[src/rtl/uart_wbm_pkg.sv]
// Shared definitions for the UART Wishbone initiator: slave register map,
// status bit positions and the polling FSM state encoding.
package uart_wbm_pkg;

  localparam logic ADR_DATA = 1'b0;
  localparam logic ADR_CSR  = 1'b1;

  localparam int ST_TXRDY = 7;
  localparam int ST_RXRDY = 3;
  localparam int ST_BRK   = 2;
  localparam int ST_PERR  = 1;
  localparam int ST_OVF   = 0;

  typedef enum logic [2:0] {
    INIT   = 3'd0,
    POLL   = 3'd1,
    DECIDE = 3'd2,
    RD_RBR = 3'd3,
    WR_THR = 3'd4,
    GAP    = 3'd5
  } state_t;

  function automatic logic is_bus_state(input state_t s);
    return (s == INIT) || (s == POLL) || (s == RD_RBR) || (s == WR_THR);
  endfunction

endpackage

[src/rtl/uart_wbm_bridge_xfer.sv]
// Single-transfer Wishbone engine: launches one cycle on i_start, ends it on
// ack (done) or after ACK_TMO clocks without ack (tmo).
module wbm_xfer #(
  parameter int ACK_TMO = 255
) (
  input  logic       i_clk,
  input  logic       i_rst_n,
  input  logic       i_start,
  input  logic       i_we,
  input  logic       i_adr,
  input  logic [7:0] i_wdat,
  output logic       o_busy,
  output logic       o_done,
  output logic       o_tmo,
  output logic [7:0] o_rdat,
  output logic       o_cyc,
  output logic       o_stb,
  output logic       o_we,
  output logic       o_adr,
  output logic [7:0] o_dat,
  input  logic [7:0] i_dat,
  input  logic       i_ack
);

  localparam logic [7:0] TMO_LAST = 8'(ACK_TMO - 1);

  logic       r_cyc;
  logic       r_we;
  logic       r_adr;
  logic [7:0] r_dat;
  logic [7:0] r_cnt;
  logic       w_ack;
  logic       w_tmo;

  assign w_ack = r_cyc & i_ack;
  assign w_tmo = r_cyc & ~i_ack & (r_cnt == TMO_LAST);

  // Address, direction and write data are latched at launch and held until the cycle ends.
  always_ff @(posedge i_clk) begin
    if (!i_rst_n) begin
      r_cyc <= 1'b0;
      r_we  <= 1'b0;
      r_adr <= 1'b0;
      r_dat <= 8'h00;
      r_cnt <= 8'h00;
    end else if (!r_cyc) begin
      if (i_start) begin
        r_cyc <= 1'b1;
        r_we  <= i_we;
        r_adr <= i_adr;
        r_dat <= i_wdat;
        r_cnt <= 8'h00;
      end
    end else if (w_ack || w_tmo) begin
      r_cyc <= 1'b0;
    end else begin
      r_cnt <= r_cnt + 8'h01;
    end
  end

  assign o_busy = r_cyc;
  assign o_done = w_ack;
  assign o_tmo  = w_tmo;
  assign o_rdat = i_dat;
  assign o_cyc  = r_cyc;
  assign o_stb  = r_cyc;
  assign o_we   = r_we;
  assign o_adr  = r_adr;
  assign o_dat  = r_dat;

endmodule

[src/rtl/uart_wbm_bridge.sv]
// Wishbone initiator for the 8251-style UART slave: polls CSR, moves bytes
// between the slave and single-entry tx/rx valid/ready buffers.
module uart_wbm_bridge
  import uart_wbm_pkg::*;
#(
  parameter int POLL_GAP = 16,
  parameter int ACK_TMO  = 255
) (
  input  logic       wb_clk_i,
  input  logic       wb_rst_i,
  output logic       wb_adr_o,
  output logic [7:0] wb_dat_o,
  input  logic [7:0] wb_dat_i,
  output logic       wb_cyc_o,
  output logic       wb_stb_o,
  output logic       wb_we_o,
  input  logic       wb_ack_i,
  input  logic [7:0] tx_dat_i,
  input  logic       tx_vld_i,
  output logic       tx_rdy_o,
  output logic [7:0] rx_dat_o,
  output logic [2:0] rx_err_o,
  output logic       rx_vld_o,
  input  logic       rx_rdy_i,
  output logic       tmo_o
);

  localparam int GAP_W = (POLL_GAP < 1) ? 1 : $clog2(POLL_GAP + 1);
  localparam logic [GAP_W-1:0] GAP_LAST = GAP_W'((POLL_GAP == 0) ? 0 : POLL_GAP - 1);

  state_t           r_state;
  state_t           w_next;
  logic             r_st_tx;
  logic             r_st_rx;
  logic [2:0]       r_st_err;
  logic             r_fair;
  logic             r_tmo;
  logic [GAP_W-1:0] r_gap;
  logic             r_tx_full;
  logic [7:0]       r_tx_dat;
  logic             r_rx_full;
  logic [7:0]       r_rx_dat;
  logic [2:0]       r_rx_err;

  logic       w_start;
  logic       w_we;
  logic       w_adr;
  logic [7:0] w_wdat;
  logic       w_busy;
  logic       w_done;
  logic       w_tmo;
  logic [7:0] w_rdat;
  logic       w_tx_load;
  logic       w_wr_ok;
  logic       w_rd_ok;

  wbm_xfer #(.ACK_TMO(ACK_TMO)) u_xfer (
    .i_clk   (wb_clk_i),
    .i_rst_n (wb_rst_i),
    .i_start (w_start),
    .i_we    (w_we),
    .i_adr   (w_adr),
    .i_wdat  (w_wdat),
    .o_busy  (w_busy),
    .o_done  (w_done),
    .o_tmo   (w_tmo),
    .o_rdat  (w_rdat),
    .o_cyc   (wb_cyc_o),
    .o_stb   (wb_stb_o),
    .o_we    (wb_we_o),
    .o_adr   (wb_adr_o),
    .o_dat   (wb_dat_o),
    .i_dat   (wb_dat_i),
    .i_ack   (wb_ack_i)
  );

  assign tx_rdy_o  = ~r_tx_full & (r_state != INIT);
  assign w_tx_load = tx_vld_i & tx_rdy_o;

  // rx wins unless the previous pick was a read and a tx byte is waiting.
  assign w_wr_ok = r_st_tx & r_tx_full;
  assign w_rd_ok = r_st_rx & ~r_rx_full & ~(r_fair & w_wr_ok);

  always_comb begin
    w_next  = r_state;
    w_start = is_bus_state(r_state) & ~w_busy;
    w_we    = 1'b0;
    w_adr   = ADR_CSR;
    w_wdat  = 8'h00;
    case (r_state)
      INIT: begin
        w_we = 1'b1;
        if (w_done || w_tmo) w_next = GAP;
      end
      POLL: begin
        if (w_done)     w_next = DECIDE;
        else if (w_tmo) w_next = GAP;
      end
      DECIDE: begin
        if (w_rd_ok)      w_next = RD_RBR;
        else if (w_wr_ok) w_next = WR_THR;
        else              w_next = GAP;
      end
      RD_RBR: begin
        w_adr = ADR_DATA;
        if (w_done)     w_next = POLL;
        else if (w_tmo) w_next = GAP;
      end
      WR_THR: begin
        w_we   = 1'b1;
        w_adr  = ADR_DATA;
        w_wdat = r_tx_dat;
        if (w_done)     w_next = POLL;
        else if (w_tmo) w_next = GAP;
      end
      GAP: begin
        if (w_tx_load || (r_gap == GAP_LAST)) w_next = POLL;
      end
      default: w_next = INIT;
    endcase
  end

  always_ff @(posedge wb_clk_i) begin
    if (!wb_rst_i) begin
      r_state  <= INIT;
      r_st_tx  <= 1'b0;
      r_st_rx  <= 1'b0;
      r_st_err <= 3'b000;
      r_fair   <= 1'b0;
      r_tmo    <= 1'b0;
      r_gap    <= '0;
    end else begin
      r_state <= w_next;
      if ((r_state == POLL) && w_done) begin
        r_st_tx  <= w_rdat[ST_TXRDY];
        r_st_rx  <= w_rdat[ST_RXRDY];
        r_st_err <= {w_rdat[ST_BRK], w_rdat[ST_PERR], w_rdat[ST_OVF]};
      end
      if ((r_state == RD_RBR) && w_done) r_fair <= 1'b1;
      else if ((r_state == WR_THR) && w_done) r_fair <= 1'b0;
      if (w_tmo) r_tmo <= 1'b1;
      r_gap <= (r_state == GAP) ? r_gap + 1'b1 : '0;
    end
  end

  // A timed-out THR write leaves the byte in place so it is retried.
  always_ff @(posedge wb_clk_i) begin
    if (!wb_rst_i) begin
      r_tx_full <= 1'b0;
      r_tx_dat  <= 8'h00;
    end else if (w_tx_load) begin
      r_tx_full <= 1'b1;
      r_tx_dat  <= tx_dat_i;
    end else if ((r_state == WR_THR) && w_done) begin
      r_tx_full <= 1'b0;
    end
  end

  always_ff @(posedge wb_clk_i) begin
    if (!wb_rst_i) begin
      r_rx_full <= 1'b0;
      r_rx_dat  <= 8'h00;
      r_rx_err  <= 3'b000;
    end else if ((r_state == RD_RBR) && w_done) begin
      r_rx_full <= 1'b1;
      r_rx_dat  <= w_rdat;
      r_rx_err  <= r_st_err;
    end else if (r_rx_full && rx_rdy_i) begin
      r_rx_full <= 1'b0;
    end
  end

  assign rx_vld_o = r_rx_full;
  assign rx_dat_o = r_rx_dat;
  assign rx_err_o = r_rx_err;
  assign tmo_o    = r_tmo;

endmodule

[config.mk]
export PLATFORM = ihp-sg13g2
export DESIGN_NAME = uart_wbm_bridge
export DESIGN_NICKNAME = d
export VERILOG_FILES = /design/src/rtl/uart_wbm_pkg.sv /design/src/rtl/uart_wbm_bridge_xfer.sv /design/src/rtl/uart_wbm_bridge.sv
export SDC_FILE = /design/constraint.sdc
export NUM_CORES = 1
export LEC_CHECK = 0
export BUFFER_PORTS_ARGS = -buffer_cell sg13g2_buf_2
export CELL_PAD_IN_SITES_DETAIL_PLACEMENT = 1
export CELL_PAD_IN_SITES_GLOBAL_PLACEMENT = 1
export CORE_UTILIZATION = 40
export CTS_CLUSTER_SIZE = 4
export DETAILED_ROUTE_END_ITERATION = 7
export GPL_TIMING_DRIVEN = 1
export PLACE_DENSITY_LB_ADDON = 0.12
export SYNTH_ARGS = -nofsm -noshare
export SYNTH_HDL_FRONTEND = slang
export SYNTH_HIERARCHICAL = 1
export SYNTH_SLANG_ARGS = --single-unit
[constraint.sdc]
create_clock -name wb_clk_i -period 1.15 [get_ports wb_clk_i]
set_input_delay 0.115 -clock wb_clk_i [delete_from_list [all_inputs] [get_ports wb_clk_i]]
set_output_delay 0.115 -clock wb_clk_i [all_outputs]
set_load 0.03 [all_outputs]
# Yosys cells after proc, flatten, opt, wreduce, memory -nomap -nowiden
# Cells that the tools add are included.
[totals] register_bits=55 inputBits=21 out_inout_bits=26 elab_cells=87
[classes] add_sub_neg=2 n_eq_ne=10 mux=22 n_bitwise=15 n_reduce_logical=21
[ops] cell="8-bit 2-to-1 mux" count=4
[ops] cell="3-bit 2-to-1 mux" count=6
[ops] cell="3-bit one-hot mux with 5 select lines" count=1
[ops] cell="1-bit 2-to-1 mux" count=11
[ops] cell="1-bit bitwise AND" count=10
[ops] cell="8-bit by 1-bit adder with 8-bit output, second input constant" count=1
[ops] cell="8-bit equality test, second input constant" count=1
[ops] cell="2-bit AND reduction" count=4
[ops] cell="2-bit nonzero test" count=4
[ops] cell="3-bit by 2-bit equality test with 1-bit output, second input constant" count=2
[ops] cell="3-bit equality test, second input constant" count=2
[ops] cell="5-bit by 1-bit adder with 5-bit output, second input constant" count=1
[ops] cell="5-bit by 4-bit equality test with 1-bit output, second input constant" count=1
[ops] cell="1-bit logical OR" count=5
[ops] cell="1-bit inverter" count=5
[ops] cell="1-bit logical AND" count=4
[ops] cell="2-bit inequality test, second input constant" count=2
[ops] cell="2-bit OR reduction" count=2
[ops] cell="3-bit by 1-bit equality test with 1-bit output, second input constant" count=1
[ops] cell="3-bit logical NOT" count=1
[ops] cell="3-bit nonzero test" count=1
[ops] cell="2-bit by 1-bit inequality test with 1-bit output, second input constant" count=1

# Longest topological paths before layout
# Gate-level depths: netlist (run 1).
[logic_depth] word_depth=7 ltp_mapped=7 depth_no_buf=7

# Hierarchy
# The synthesis (run 1) kept the hierarchy.
[modules_own_cells] mod="uart_wbm_bridge" instances=1 cells_per_inst=161 area_each_um2=3213.2 seq_area_each_um2=1763.6
[modules_own_cells] mod="wbm_xfer" instances=1 cells_per_inst=111 area_each_um2=1914.2 seq_area_each_um2=930.8

# Least setup slack after synthesis (run 1)
# Ideal clock, no wire load.
[synth_path] path_kind="register -> register" startpoint="register u_xfer.r_cyc (netlist: u_xfer/o_busy)" endpoint="register r_st_err[0]" setup_time_ns=0.117 arrival_ns=0.985 required_ns=1.033 path_slack_ns=0.048 path_stages_with_launch=8 path_buffers=2 synth_period_minus_slack_ns=1.102 path_cell_list="dfrbpq_1 > buf_8 > and2_1 > nor2b_1 > and2_1 > buf_2 > mux2_1 > and2_1"
[synth_via] elab_chain_len=2
[synth_rtl] element="start, declared" line_no="uart_wbm_bridge_xfer.sv:27" source="logic r_cyc;"
[synth_rtl] element="start signal, assigned" line_no="uart_wbm_bridge_xfer.sv:41" source="r_cyc <= 1'b0;"
[synth_rtl] element="start signal, assigned" line_no="uart_wbm_bridge_xfer.sv:48" source="r_cyc <= 1'b1;"
[synth_rtl] element="start signal, assigned" line_no="uart_wbm_bridge_xfer.sv:55" source="r_cyc <= 1'b0;"
[synth_rtl] element="1-bit bitwise AND" line_no="uart_wbm_bridge_xfer.sv:35" source="assign w_ack = r_cyc & i_ack;"
[synth_rtl] element="via w_done" line_no="uart_wbm_bridge.sv:50" source="logic w_done;"
[synth_rtl] element="1-bit logical AND" line_no="uart_wbm_bridge.sv:134" source="if ((r_state == POLL) && w_done) begin"
[synth_rtl] element="end signal, assigned" line_no="uart_wbm_bridge.sv:137" source="r_st_err <= {w_rdat[ST_BRK], w_rdat[ST_PERR], w_rdat[ST_OVF]};"
[synth_rtl] element="end, declared" line_no="uart_wbm_bridge.sv:35" source="logic [2:0] r_st_err;"
# The timed path passes the listed nets, and every way through them passes these cells.
# A chain may end at the register's enable or synchronous reset.

# Final worst setup path (run 1)
[layout_path] startpoint="register u_xfer.r_cnt[3]" endpoint="register r_state[2]"
[layout_via] elab_chain_len=5 elab_cells_between_ends=9 classes_between="2 x eq/ne; 4 x mux; 1 x bitwise; 2 x reduce/logical"
[layout_rtl] element="start, declared" line_no="uart_wbm_bridge_xfer.sv:31" source="logic [7:0] r_cnt;"
[layout_rtl] element="start signal, assigned" line_no="uart_wbm_bridge_xfer.sv:57" source="r_cnt <= r_cnt + 8'h01;"
[layout_rtl] element="8-bit equality test *" line_no="uart_wbm_bridge_xfer.sv:36" source="assign w_tmo = r_cyc & ~i_ack & (r_cnt == TMO_LAST);"
[layout_rtl] element="1-bit bitwise AND *" line_no="uart_wbm_bridge_xfer.sv:36"
[layout_rtl] element="via w_tmo" line_no="uart_wbm_bridge.sv:51" source="logic w_tmo;"
[layout_rtl] element="3-bit 2-to-1 mux or 1-bit logical OR (tied branches)"
[layout_rtl] element="3-bit 2-to-1 mux, or another cell as far along"
[layout_rtl] element="3-bit one-hot mux with 5 select lines or 2-bit AND reduction (tied branches)"
[layout_rtl] element="end signal, assigned" line_no="uart_wbm_bridge.sv:133" source="r_state <= w_next;"
[layout_rtl] element="end, declared" line_no="uart_wbm_bridge.sv:31" source="state_t r_state;"
# The timed path passes the listed nets; every way through them passes the cells marked *.

==> flow_metrics.tcl, run 1 <==
set metrics [dict create \
    end_kind "flip-flop" \
    drv_fanout 0 \
    metal2Wirelength_um 5117 \
    die_x_um 148.2 \
    finClkSkew_ns 0.005459 \
    p_switching_uw 961.7 \
    grt_max_degree 9 \
    crit_family "simple AND/OR/NAND/NOR gates" \
    cp_data_arrival_time_ns 1.19 \
    intPower_mw 3.581 \
    finalNetCount 418 \
    drtIter0Drc 102 \
    post-route-period-util_pct 94.38 \
    rsz0062_at_grt "yes" \
    avgSynthCellArea_um2 18.85 \
    vias 2017 \
    clockBufferDepth 2 \
    synth_top_cell_by_area "dfrbpq_1" \
    maxUsedRoutingLayer "Metal4" \
    ios 47 \
    tap_cells 0 \
    drt-total-wl_um 8866 \
    maxSlewViolCount 0 \
    combinationalPowerShare_pct 22.2 \
    whs_ns 0.08993 \
    critPathMaxStageDelay_ns 0.20 \
    grt_pass1_wl_um 14370 \
    yosysUniqueCellTypes 33 \
    cp_num_buf_inv 0 \
    portBuffers 46 \
    drive_above_1_share_pct 20.96 \
    yosysSeqAreaShare_pct 52.55 \
    postRouteAntennaNets 0 \
    cts_htree_levels 3 \
    setup_viol 0 \
    max_slew_margin_pct 92.07 \
    p_leak_nw 380.8 \
    track_usage_pct 5.890 \
    reg2reg_depth 7 \
    cts_sinks 55 \
    core_um2 12370 \
    gr-total-overflow 0 \
    min_period_ns 1.085 \
    cts_buffers 9 \
    critical_path_class "flip-flop to flip-flop" \
    synth.area.top_cells "dfrbpq_1 53%, mux2_1 13%, and2_1 9.0%, buf_1 2.0%, nand3_1 1.9%" \
    die_h_um 148.2 \
    drc_errors 0 \
    syn_inst 272 \
    gp_congestion 0.4839 \
    ys_seq_elements 55 \
    cts_tree "built" \
    status "finished clean" \
    syn2layout_area_growth_pct 20.13 \
    drv_cap 0 \
    tightest_slew_ns 0.1989 \
    num_antenna_cells 0 \
    swShare_pct 21.17 \
    hold_viol_final 0 \
    rows 29 \
    cts_root_buffer "buf_4" \
    max_freq_mhz 921.4 \
    yosys_warnings 4 \
    grt_pass1_vias 2278 \
    worstHoldPathType "input port to flip-flop" \
    die_area_um2 21970 \
    place_hpwl_um 7109 \
    path_clk_slew_ns 0.05 \
    drtPass1Iterations 4 \
    seq_power_share_pct 62.8 \
    worst-path-stages 7 \
    wl_per_cell_um 22.39 \
    viasPerCell 5.093 \
    clkPwrFrac_pct 15.0 \
    antenna_found_initial 0 \
    clock_latency_ns 0.24 \
    irDropWorstVdd_mv 6.481 \
    start_util_pct 41.47 \
    start_kind "flip-flop" \
    cp_slowest_cell "dfrbpq_1" \
    worstPathCellList "nand4_1 -> nor4_2 -> and2_2 -> nor2_1 -> nand2_1 -> nand2_2 -> o21ai_1" \
    path_max_fanout 4 \
    total_power_mw 4.543 \
    power_density_nw_per_um2 737.6 \
    required_ns 1.25 \
    yosysTopAreaCellShare_pct 52.55 \
    holdPathStages 2 \
    dr_wl_metal4_um 46 \
    metal3_length_um 3702 \
    syn_area_um2 5127 \
]
==> area by class of cell <==
type / count / area, um2
Fill cell: 837 / 6205
Sequential cell: 55 / 2698
Clock inverter: 1 / 5.443
Timing Repair Buffer: 84 / 747.5
Clock buffer: 9 / 130.6
Tie cell: 55 / 399.2
Multi-Input combinational cell: 184 / 2136
Inverter: 8 / 43.55
==> cells in the final DEF, fill, tap and decap left out, drive strengths merged, types with 4 or more instances in the layout <==
cell type,count
nand4,4
o21ai,10
nor2,11
a21oi,6
inv,9
and2,51
tiehi,55
nand2b,4
mux2,41
nor3,8
nand2,11
buf,93
nor2b,12
nand3,11
dfrbpq,55
==> through the flow <==
stage	TNS (ns)	setup slack, ns	cell area [um2]	instances	util [%]
3_5_place_dp	-0.2020	-0.02950	5944	384	48.07
4_1_cts	0	0.001168	6091	394	49.26
5_1_grt	-0.06639	-0.03372	6160	396	49.82
3_3_place_gp	0	0.04330	5944	384	48.07
2_1_floorplan	0	0.04810	5512	325	-
6_report	0	0.06468	6160	396	49.82
==> kinds of logic (layout without fill, tap and decap cells) <==
group,count (synthesis),after routing,share of synthesized area [%]
AO/OA/AOI/OAI,20,20,3.713
XOR/XNOR,3,3,0.8493
buffers and inverters,31,102,6.122
flip-flops,55,55,52.55
multiplexers,41,41,14.65
other,2,55,0.2831
AND/OR/NAND/NOR,120,120,21.83
==> flip-flops by register name (all words and copies together) (netlist names) <==
name           flops
u_xfer/r_cnt       8
rx_dat_o           8
r_gap              5
r_st_err           3
r_st_rx            1
tmo_o              1
r_tx_dat           8
u_xfer/o_adr       1
r_st_tx            1
u_xfer/o_busy      1
r_tx_full          1
r_fair             1
u_xfer/o_dat       8
rx_err_o           3
r_state            3
u_xfer/o_we        1
rx_vld_o           1
==> cells in the mapped netlist <==
library cell and instances:
nand3_1 11, and4_1 1, a21o_1 1, dlygate4sd2_1 1, nor4_2 2, nor2_1 10
nand2_1 11, buf_8 2, nand2b_1 4, nor2_2 1, mux2_1 37, dfrbpq_1 55
nand3b_1 3, or2_1 1, and2_1 51, buf_16 1, nor3_1 7, nor3_2 1
and3_1 1, a21oi_1 6, nand4_1 4, nor2b_1 10, a22oi_1 3, buf_1 14
xnor2_1 1, mux2_2 4, tiehi 2, buf_2 2, o21ai_1 10, nor2b_2 2
inv_1 8, buf_4 3, xor2_1 2
==> metal layers <==
metal / track usage (%) / vias up
Metal2: 14.86 / 866
Metal3: 9.324 / 6
Metal1: - / 1145
Metal5: 0 / -
Metal4: 0 / 0
==> timing repair <==
action,in CTS,in global routing
endpoints found under the setup margin,12,45
hold endpoints to repair,0,0
setup buffers,0,2
gates resized for setup,4,13
pin swaps,0,7
hold buffers,0,0
==> final timing paths <==
kind                                                   start                           end  slack [ns]
worst min-delay path                                wb_rst_i  u_xfer/r_cnt[2]$_SDFFE_PN0P_        0.09
worst min register to register           r_gap[4]$_SDFF_PN0_           r_gap[4]$_SDFF_PN0_        0.30
worst max-delay path            u_xfer/r_cnt[3]$_SDFFE_PN0P_       r_state[2]$_SDFFE_PN0P_        0.06
worst max register to register  u_xfer/r_cnt[3]$_SDFFE_PN0P_       r_state[2]$_SDFFE_PN0P_        0.06
==> power groups by stage <==
| stage | Clock, mW | Sequential [mW] | Combinational, mW |
|---|---|---|---|
| 5_1_grt | 0.797 | 2.86 | 1.10 |
| 4_1_cts | 0.724 | 2.85 | 0.950 |
| 3_5_place_dp | 0 | 2.89 | 0.934 |
| 3_3_place_gp | 0 | 2.89 | 0.919 |
| 6_report | 0.682 | 2.85 | 1.01 |
| 2_1_floorplan | 0 | 2.92 | 0.638 |
No activity file was read; power rests on OpenSTA's default activity.
==> inputs of run 2 (changes only) <==
--- a/config.mk
+++ b/config.mk
@@ -9,4 +9,5 @@
 export CELL_PAD_IN_SITES_DETAIL_PLACEMENT = 1
 export CELL_PAD_IN_SITES_GLOBAL_PLACEMENT = 1
+export CORE_MARGIN = 20
 export CORE_UTILIZATION = 40
 export CTS_CLUSTER_SIZE = 4
@@ -14,4 +15,5 @@
 export GPL_TIMING_DRIVEN = 1
 export PLACE_DENSITY_LB_ADDON = 0.12
+export SKIP_CTS_REPAIR_TIMING = 1
 export SYNTH_ARGS = -nofsm -noshare
 export SYNTH_HDL_FRONTEND = slang
==> constraint.sdc (replaced) <==
create_clock -name wb_clk_i -period 1.15 [get_ports wb_clk_i]
set_input_delay 0.115 -clock wb_clk_i [delete_from_list [all_inputs] [get_ports wb_clk_i]]
set_output_delay 0.115 -clock wb_clk_i [all_outputs]
set_load 0.01 [all_outputs]
==> run 2 against run 1 <==
Via count rose by 0.94%; clock skew rose by 0.00056 ns; cell count rose by 0.76%; count of clock-buffer cells in the layout did not move; core utilization rose by 0.23 points; global-route usage fell by 0.47 points; critical endpoint is now rx_err_o[2]$_SDFFE_PN0P_.
==> flow_metrics.tcl, run 2 (synthesized netlist as in run 1, its figures left out) <==
set metrics [dict create \
    required_ns 1.28 \
    portBuffers 46 \
    drv_cap 0 \
    start_kind "flip-flop" \
    hold_viol_final 0 \
    multiInputGateArea_um2 2126 \
    grt.metal4_usage_pct 0 \
    end_kind "flip-flop" \
    finalNetCount 421 \
    grt_use_metal2_pct 14.74 \
    vias 2036 \
    seq_area_um2 2698 \
    clock_latency_ns 0.24 \
    layout_common_cells "55 x tiehi, 53 x dfrbpq_1, 50 x buf_2, 49 x and2_1, 37 x mux2_1" \
    num_antenna_cells 0 \
    worstHoldPathType "input port to flip-flop" \
    cts_tree "built" \
    start_util_pct 41.47 \
    cp_data_arrival_time_ns 1.24 \
    grt_pass1_vias 2190 \
    dpl_cell_area_um2 5975 \
    drv_fanout 0 \
    cp_slowest_cell "dfrbpq_1" \
    worstReg2RegEnd "rx_err_o[2]$_SDFFE_PN0P_" \
    viasPerCell 5.103 \
    finClkSkew_ns 0.006015 \
    critPathMaxStageDelay_ns 0.19 \
    die_area_um2 23480 \
    max_freq_mhz 899.6 \
    placedCellCount 384 \
    worst-path-stages 6 \
    min_period_ns 1.112 \
    critical_path_class "flip-flop to flip-flop" \
    core_um2 12370 \
    cp_num_buf_inv 2 \
    post-route-period-util_pct 96.66 \
    grt_max_degree 9 \
    p_leak_nw 379.7 \
    cts_root_buffer "buf_4" \
    gr-total-overflow 0 \
    busiest_layer "Metal2" \
    drtIter0Drc 78 \
    drtPass1Iterations 4 \
    instances_no_fill 399 \
    path_clk_slew_ns 0.05 \
    cts_buffers 9 \
    status "finished clean" \
    cp-startpoint "r_state[2]$_SDFFE_PN0P_" \
    drive_above_1_share_pct 20.80 \
    design_area_um2 6189 \
    r2r_start "r_state[2]$_SDFFE_PN0P_" \
    rsz0062_at_grt "yes" \
    maxSlewViolCount 0 \
    path_max_fanout 7 \
    die_x_um 153.2 \
    drt-total-wl_um 9168 \
    place_hpwl_um 7106 \
    mostFrequentLayoutCell "tiehi" \
    worstPathCellList "buf_1 -> nor2b_2 -> and3_2 -> buf_4 -> mux2_1 -> and2_1" \
    tightest_slew_ns 0.2184 \
    cts_sinks 55 \
    antenna_found_initial 0 \
    reg2reg_depth 6 \
    gp_congestion 0.5016 \
    power_density_nw_per_um2 729.7 \
    ios 47 \
    whs_ns 0.09378 \
    r2r_setup_slack_ns 0.04 \
    finalSetupTns_ns 0 \
    max_slew_margin_pct 91.29 \
    crit_family "simple AND/OR/NAND/NOR gates" \
    drc_errors 0 \
    endpoint "rx_err_o[2]$_SDFFE_PN0P_" \
    grtUsagemetal3_pct 7.793 \
    final.fill_count 836 \
    setup_viol 0 \
    irDropWorstVdd_mv 5.202 \
    rows 29 \
    wl_per_cell_um 22.98 \
    tap_cells 0 \
    track_usage_pct 5.420 \
    clockBufferDepth 2 \
    syn2layout_area_growth_pct 20.70 \
    grt_pass1_wl_um 14260 \
    postRouteAntennaNets 0 \
    die_h_um 153.2 \
    cts_htree_levels 3 \
]
==> run 2: how the worst min path moves through the flow <==
stage,startpoint,endpoint,slack (ns),depth (start not counted)
3_3_place_gp,r_gap[4]$_SDFF_PN0_,r_gap[4]$_SDFF_PN0_,0.28,2
2_1_floorplan,wb_rst_i,r_gap[4]$_SDFF_PN0_,0.26,2
3_5_place_dp,r_gap[4]$_SDFF_PN0_,r_gap[4]$_SDFF_PN0_,0.29,2
5_1_grt,rx_rdy_i,rx_vld_o$_SDFFE_PN0P_,0.08,4
4_1_cts,rx_rdy_i,rx_vld_o$_SDFFE_PN0P_,0.08,4
6_report,rx_rdy_i,rx_vld_o$_SDFFE_PN0P_,0.09,4
==> run 2: metrics by stage <==
stage	utilization (%)	setup WS [ns]	total power, mW
after floorplan	-	0.04810	3.501
after global placement	48.32	0.005414	3.800
after detailed placement	48.32	-0.02961	3.816
final	50.05	0.03837	4.516
after global routing	50.05	-0.06203	4.713
after CTS	49.42	-0.05570	4.516
==> run 2: routing by layer <==
| layer | share of wire [%] | routed length [um] |
|---|---|---|
| Metal4 | 1.1 | 100 |
| Metal2 | 59 | 5377 |
| Metal3 | 40 | 3690 |
| Metal5 | 0 | 0 |
==> run 2: cell type report <==
class / instances / share of cell area (%)
flip-flops and latches: 55 / 43.59
multi-input cells: 184 / 34.36
tie cells: 55 / 6.450
inverters: 8 / 0.7036
clock buffers: 9 / 2.111
clock inverters: 1 / 0.08795
repair buffers: 87 / 12.69
==> run 2: power by group <==
part	switching, mW	internal, mW
sequential	0.0633	2.78
combinational	0.457	0.513
clock	0.407	0.292
total	0.927	3.59
==> run 2: worst reg2reg max path, stage by stage (launching register included) <==
cell      delay (ns)
dfrbpq_1        0.19
buf_1           0.15
nor2b_2         0.12
and3_2          0.19
buf_4           0.12
mux2_1          0.16
and2_1          0.07
==> inputs of run 3 (changes only) <==
- SYNTH_HIERARCHICAL: 1 -> unset
==> run 3 against run 2 <==
First-iteration DRC count rose by 32%; worst hold slack got worse by 0.049 ns; area after synthesis fell by 3.0%; global-route usage rose by 0.49 points; synthesized cell count rose by 7.0%; critical path depth fell by 1; clock power barely moved; sequential power fell by 6%; combinational power fell by 69%; cell count rose by 6.8%; worst setup slack improved by 0.034 ns; via count rose by 12%; largest power group unchanged.
==> flow_metrics.tcl, run 3 <==
set metrics [dict create \
    status "finished clean" \
    synth.most_common_cell "dfrbpq_1" \
    irDropWorstVdd_mv 5.410 \
    drt-total-wl_um 9679 \
    grt_max_degree 9 \
    power_density_nw_per_um2 607.4 \
    design_area_um2 6035 \
    die_area_um2 22950 \
    cp_num_buf_inv 1 \
    core_um2 11740 \
    reg2reg_depth 5 \
    synth.area.top_cells "dfrbpq_1 54%, a21oi_1 7.8%, nand2_1 6.0%, nand2b_1 4.6%, nand3_1 3.3%" \
    portBuffers 46 \
    num_antenna_cells 0 \
    grt_pass1_wl_um 15700 \
    synth_top_cell_by_area "dfrbpq_1" \
    yosys_warnings 1 \
    drc_errors 0 \
    wl_per_cell_um 22.72 \
    cp-startpoint "r_state[0]$_SDFFE_PN0P_" \
    yosysUniqueCellTypes 37 \
    path_clk_slew_ns 0.05 \
    worst-path-stages 5 \
    whs_ns 0.04496 \
    worstHoldPathType "input port to flip-flop" \
    cp_data_arrival_time_ns 1.18 \
    final_util_pct 51.42 \
    p_leak_nw 337.8 \
    r2r_start "r_state[0]$_SDFFE_PN0P_" \
    grt_pass1_vias 2526 \
    instances_no_fill 426 \
    worstReg2RegEnd "rx_err_o[2]$_SDFFE_PN0P_" \
    yosysSeqAreaShare_pct 54.18 \
    tightest_slew_ns 0.2362 \
    clock_latency_ns 0.24 \
    critical_path_class "flip-flop to flip-flop" \
    gp_congestion 0.5162 \
    maxSlewViolCount 0 \
    drtPass1Iterations 4 \
    viasPerCell 5.352 \
    yosysTopAreaCellShare_pct 54.18 \
    postRouteAntennaNets 0 \
    avgSynthCellArea_um2 17.09 \
    drive_above_1_share_pct 18.31 \
    max_slew_margin_pct 90.58 \
    finalNetCount 448 \
    drv_cap 0 \
    clockBufferDepth 2 \
    die_x_um 151.5 \
    tap_cells 0 \
    rsz0062_at_grt "no" \
    netlist_top_cells_count "55 x dfrbpq_1, 43 x a21oi_1, 41 x nand2_1, 25 x nand2b_1, 18 x nand3_1" \
    rows 28 \
    finClkSkew_ns 0.004116 \
    endpoint "rx_err_o[2]$_SDFFE_PN0P_" \
    cts_buffers 9 \
    placedCellCount 415 \
    total_power_mw 3.666 \
    post-place-ws_ns -0.01052 \
    cts_tree "built" \
    gr-total-overflow 0 \
    ios 47 \
    cts_htree_levels 3 \
    r2r_setup_slack_ns 0.07 \
    layout_common_cells "55 x tiehi, 54 x buf_2, 52 x dfrbpq_1, 43 x a21oi_1, 41 x nand2_1" \
    start_util_pct 42.38 \
    hold_viol_final 0 \
    track_usage_pct 5.915 \
    mostFrequentLayoutCell "tiehi" \
    antenna_found_initial 0 \
    crit_family "simple AND/OR/NAND/NOR gates" \
    die_h_um 151.5 \
    place_hpwl_um 7664 \
    drtIter0Drc 103 \
    path_max_fanout 8 \
    drv_fanout 0 \
    cts_root_buffer "buf_4" \
    ys.flop_type "dfrbpq_1" \
    ys_seq_elements 55 \
    required_ns 1.26 \
    vias 2280 \
    min_period_ns 1.078 \
    cts_sinks 55 \
    post-route-period-util_pct 93.70 \
    syn2layout_area_growth_pct 21.34 \
    critPathMaxStageDelay_ns 0.25 \
    syn_inst 291 \
    fin_ws_ns 0.07244 \
    setup_viol 0 \
    cp_slowest_cell "and4_2" \
    finalSetupTns_ns 0 \
    worstPathCellList "nor2b_1 -> and4_2 -> buf_2 -> nand2_1 -> a21oi_1" \
    start_kind "flip-flop" \
    max_freq_mhz 928.0 \
    dpl_cell_area_um2 5866 \
    syn_area_um2 4973 \
    end_kind "flip-flop" \
]
run 3: cell types whose count changed after synthesis, moves of 7 or more:
cell      change
a21oi_1      +37
and2_1       -45
mux2_1       -32
nand2_1      +30
nand2b_1     +21
nand3_1       +7
run 3: where the power goes:
part / internal (mW) / total (mW) / switching (mW)
clock network: 0.292 / 0.696 / 0.405
registers: 2.64 / 2.67 / 0.0287
logic: 0.123 / 0.300 / 0.177
total: 3.06 / 3.67 / 0.610
run 3: layer usage:
layer   wire length, um  track usage [%]
Metal2             5500            15.42
Metal5                0                0
Metal3             4136            9.015
Metal4               42                0
run 3: final cells by class:
class	count	area, um2
Inverter	8	45.36
Fill cell	825	5701
Timing Repair Buffer	91	765.7
Clock inverter	1	5.443
Clock buffer	9	130.6
Sequential cell	55	2700
Tie cell	55	399.2
Multi-Input combinational cell	207	1989
run 3: tightest hold or removal path, delay by kind of cell:
| family | cells | cell delay [ns] |
|---|---|---|
| buffers and inverters | 1 | 0.06 |
| AO/OA/AOI/OAI | 1 | 0.05 |
| AND/OR/NAND/NOR | 1 | 0.03 |
run 3: how the worst min path moves through the flow:
stage	depth (start not counted)	endpoint	start
2_1_floorplan	2	r_st_err[0]$_SDFFE_PN0P_	wb_dat_i[0]
3_3_place_gp	2	u_xfer.o_dat[5]$_SDFFE_PN0P_	u_xfer.o_dat[5]$_SDFFE_PN0P_
3_5_place_dp	2	rx_err_o[1]$_SDFFE_PN0P_	r_st_err[1]$_SDFFE_PN0P_
4_1_cts	3	rx_dat_o[5]$_SDFFE_PN0P_	wb_dat_i[5]
5_1_grt	3	rx_dat_o[5]$_SDFFE_PN0P_	wb_dat_i[5]
6_report	3	rx_dat_o[5]$_SDFFE_PN0P_	wb_dat_i[5]
run 3: logic make-up (layout without fill, tap and decap cells):
logic type | count (synthesis) | count (layout) | synth area share (%)
flip-flops | 55 | 55 | 54.18
XOR/XNOR | 3 | 3 | 0.8756
AND/OR/NAND/NOR | 131 | 131 | 23.79
buffers and inverters | 28 | 109 | 5.983
AO/OA/AOI/OAI | 68 | 68 | 13.21
multiplexers | 5 | 5 | 1.824
other | 1 | 55 | 0.1459
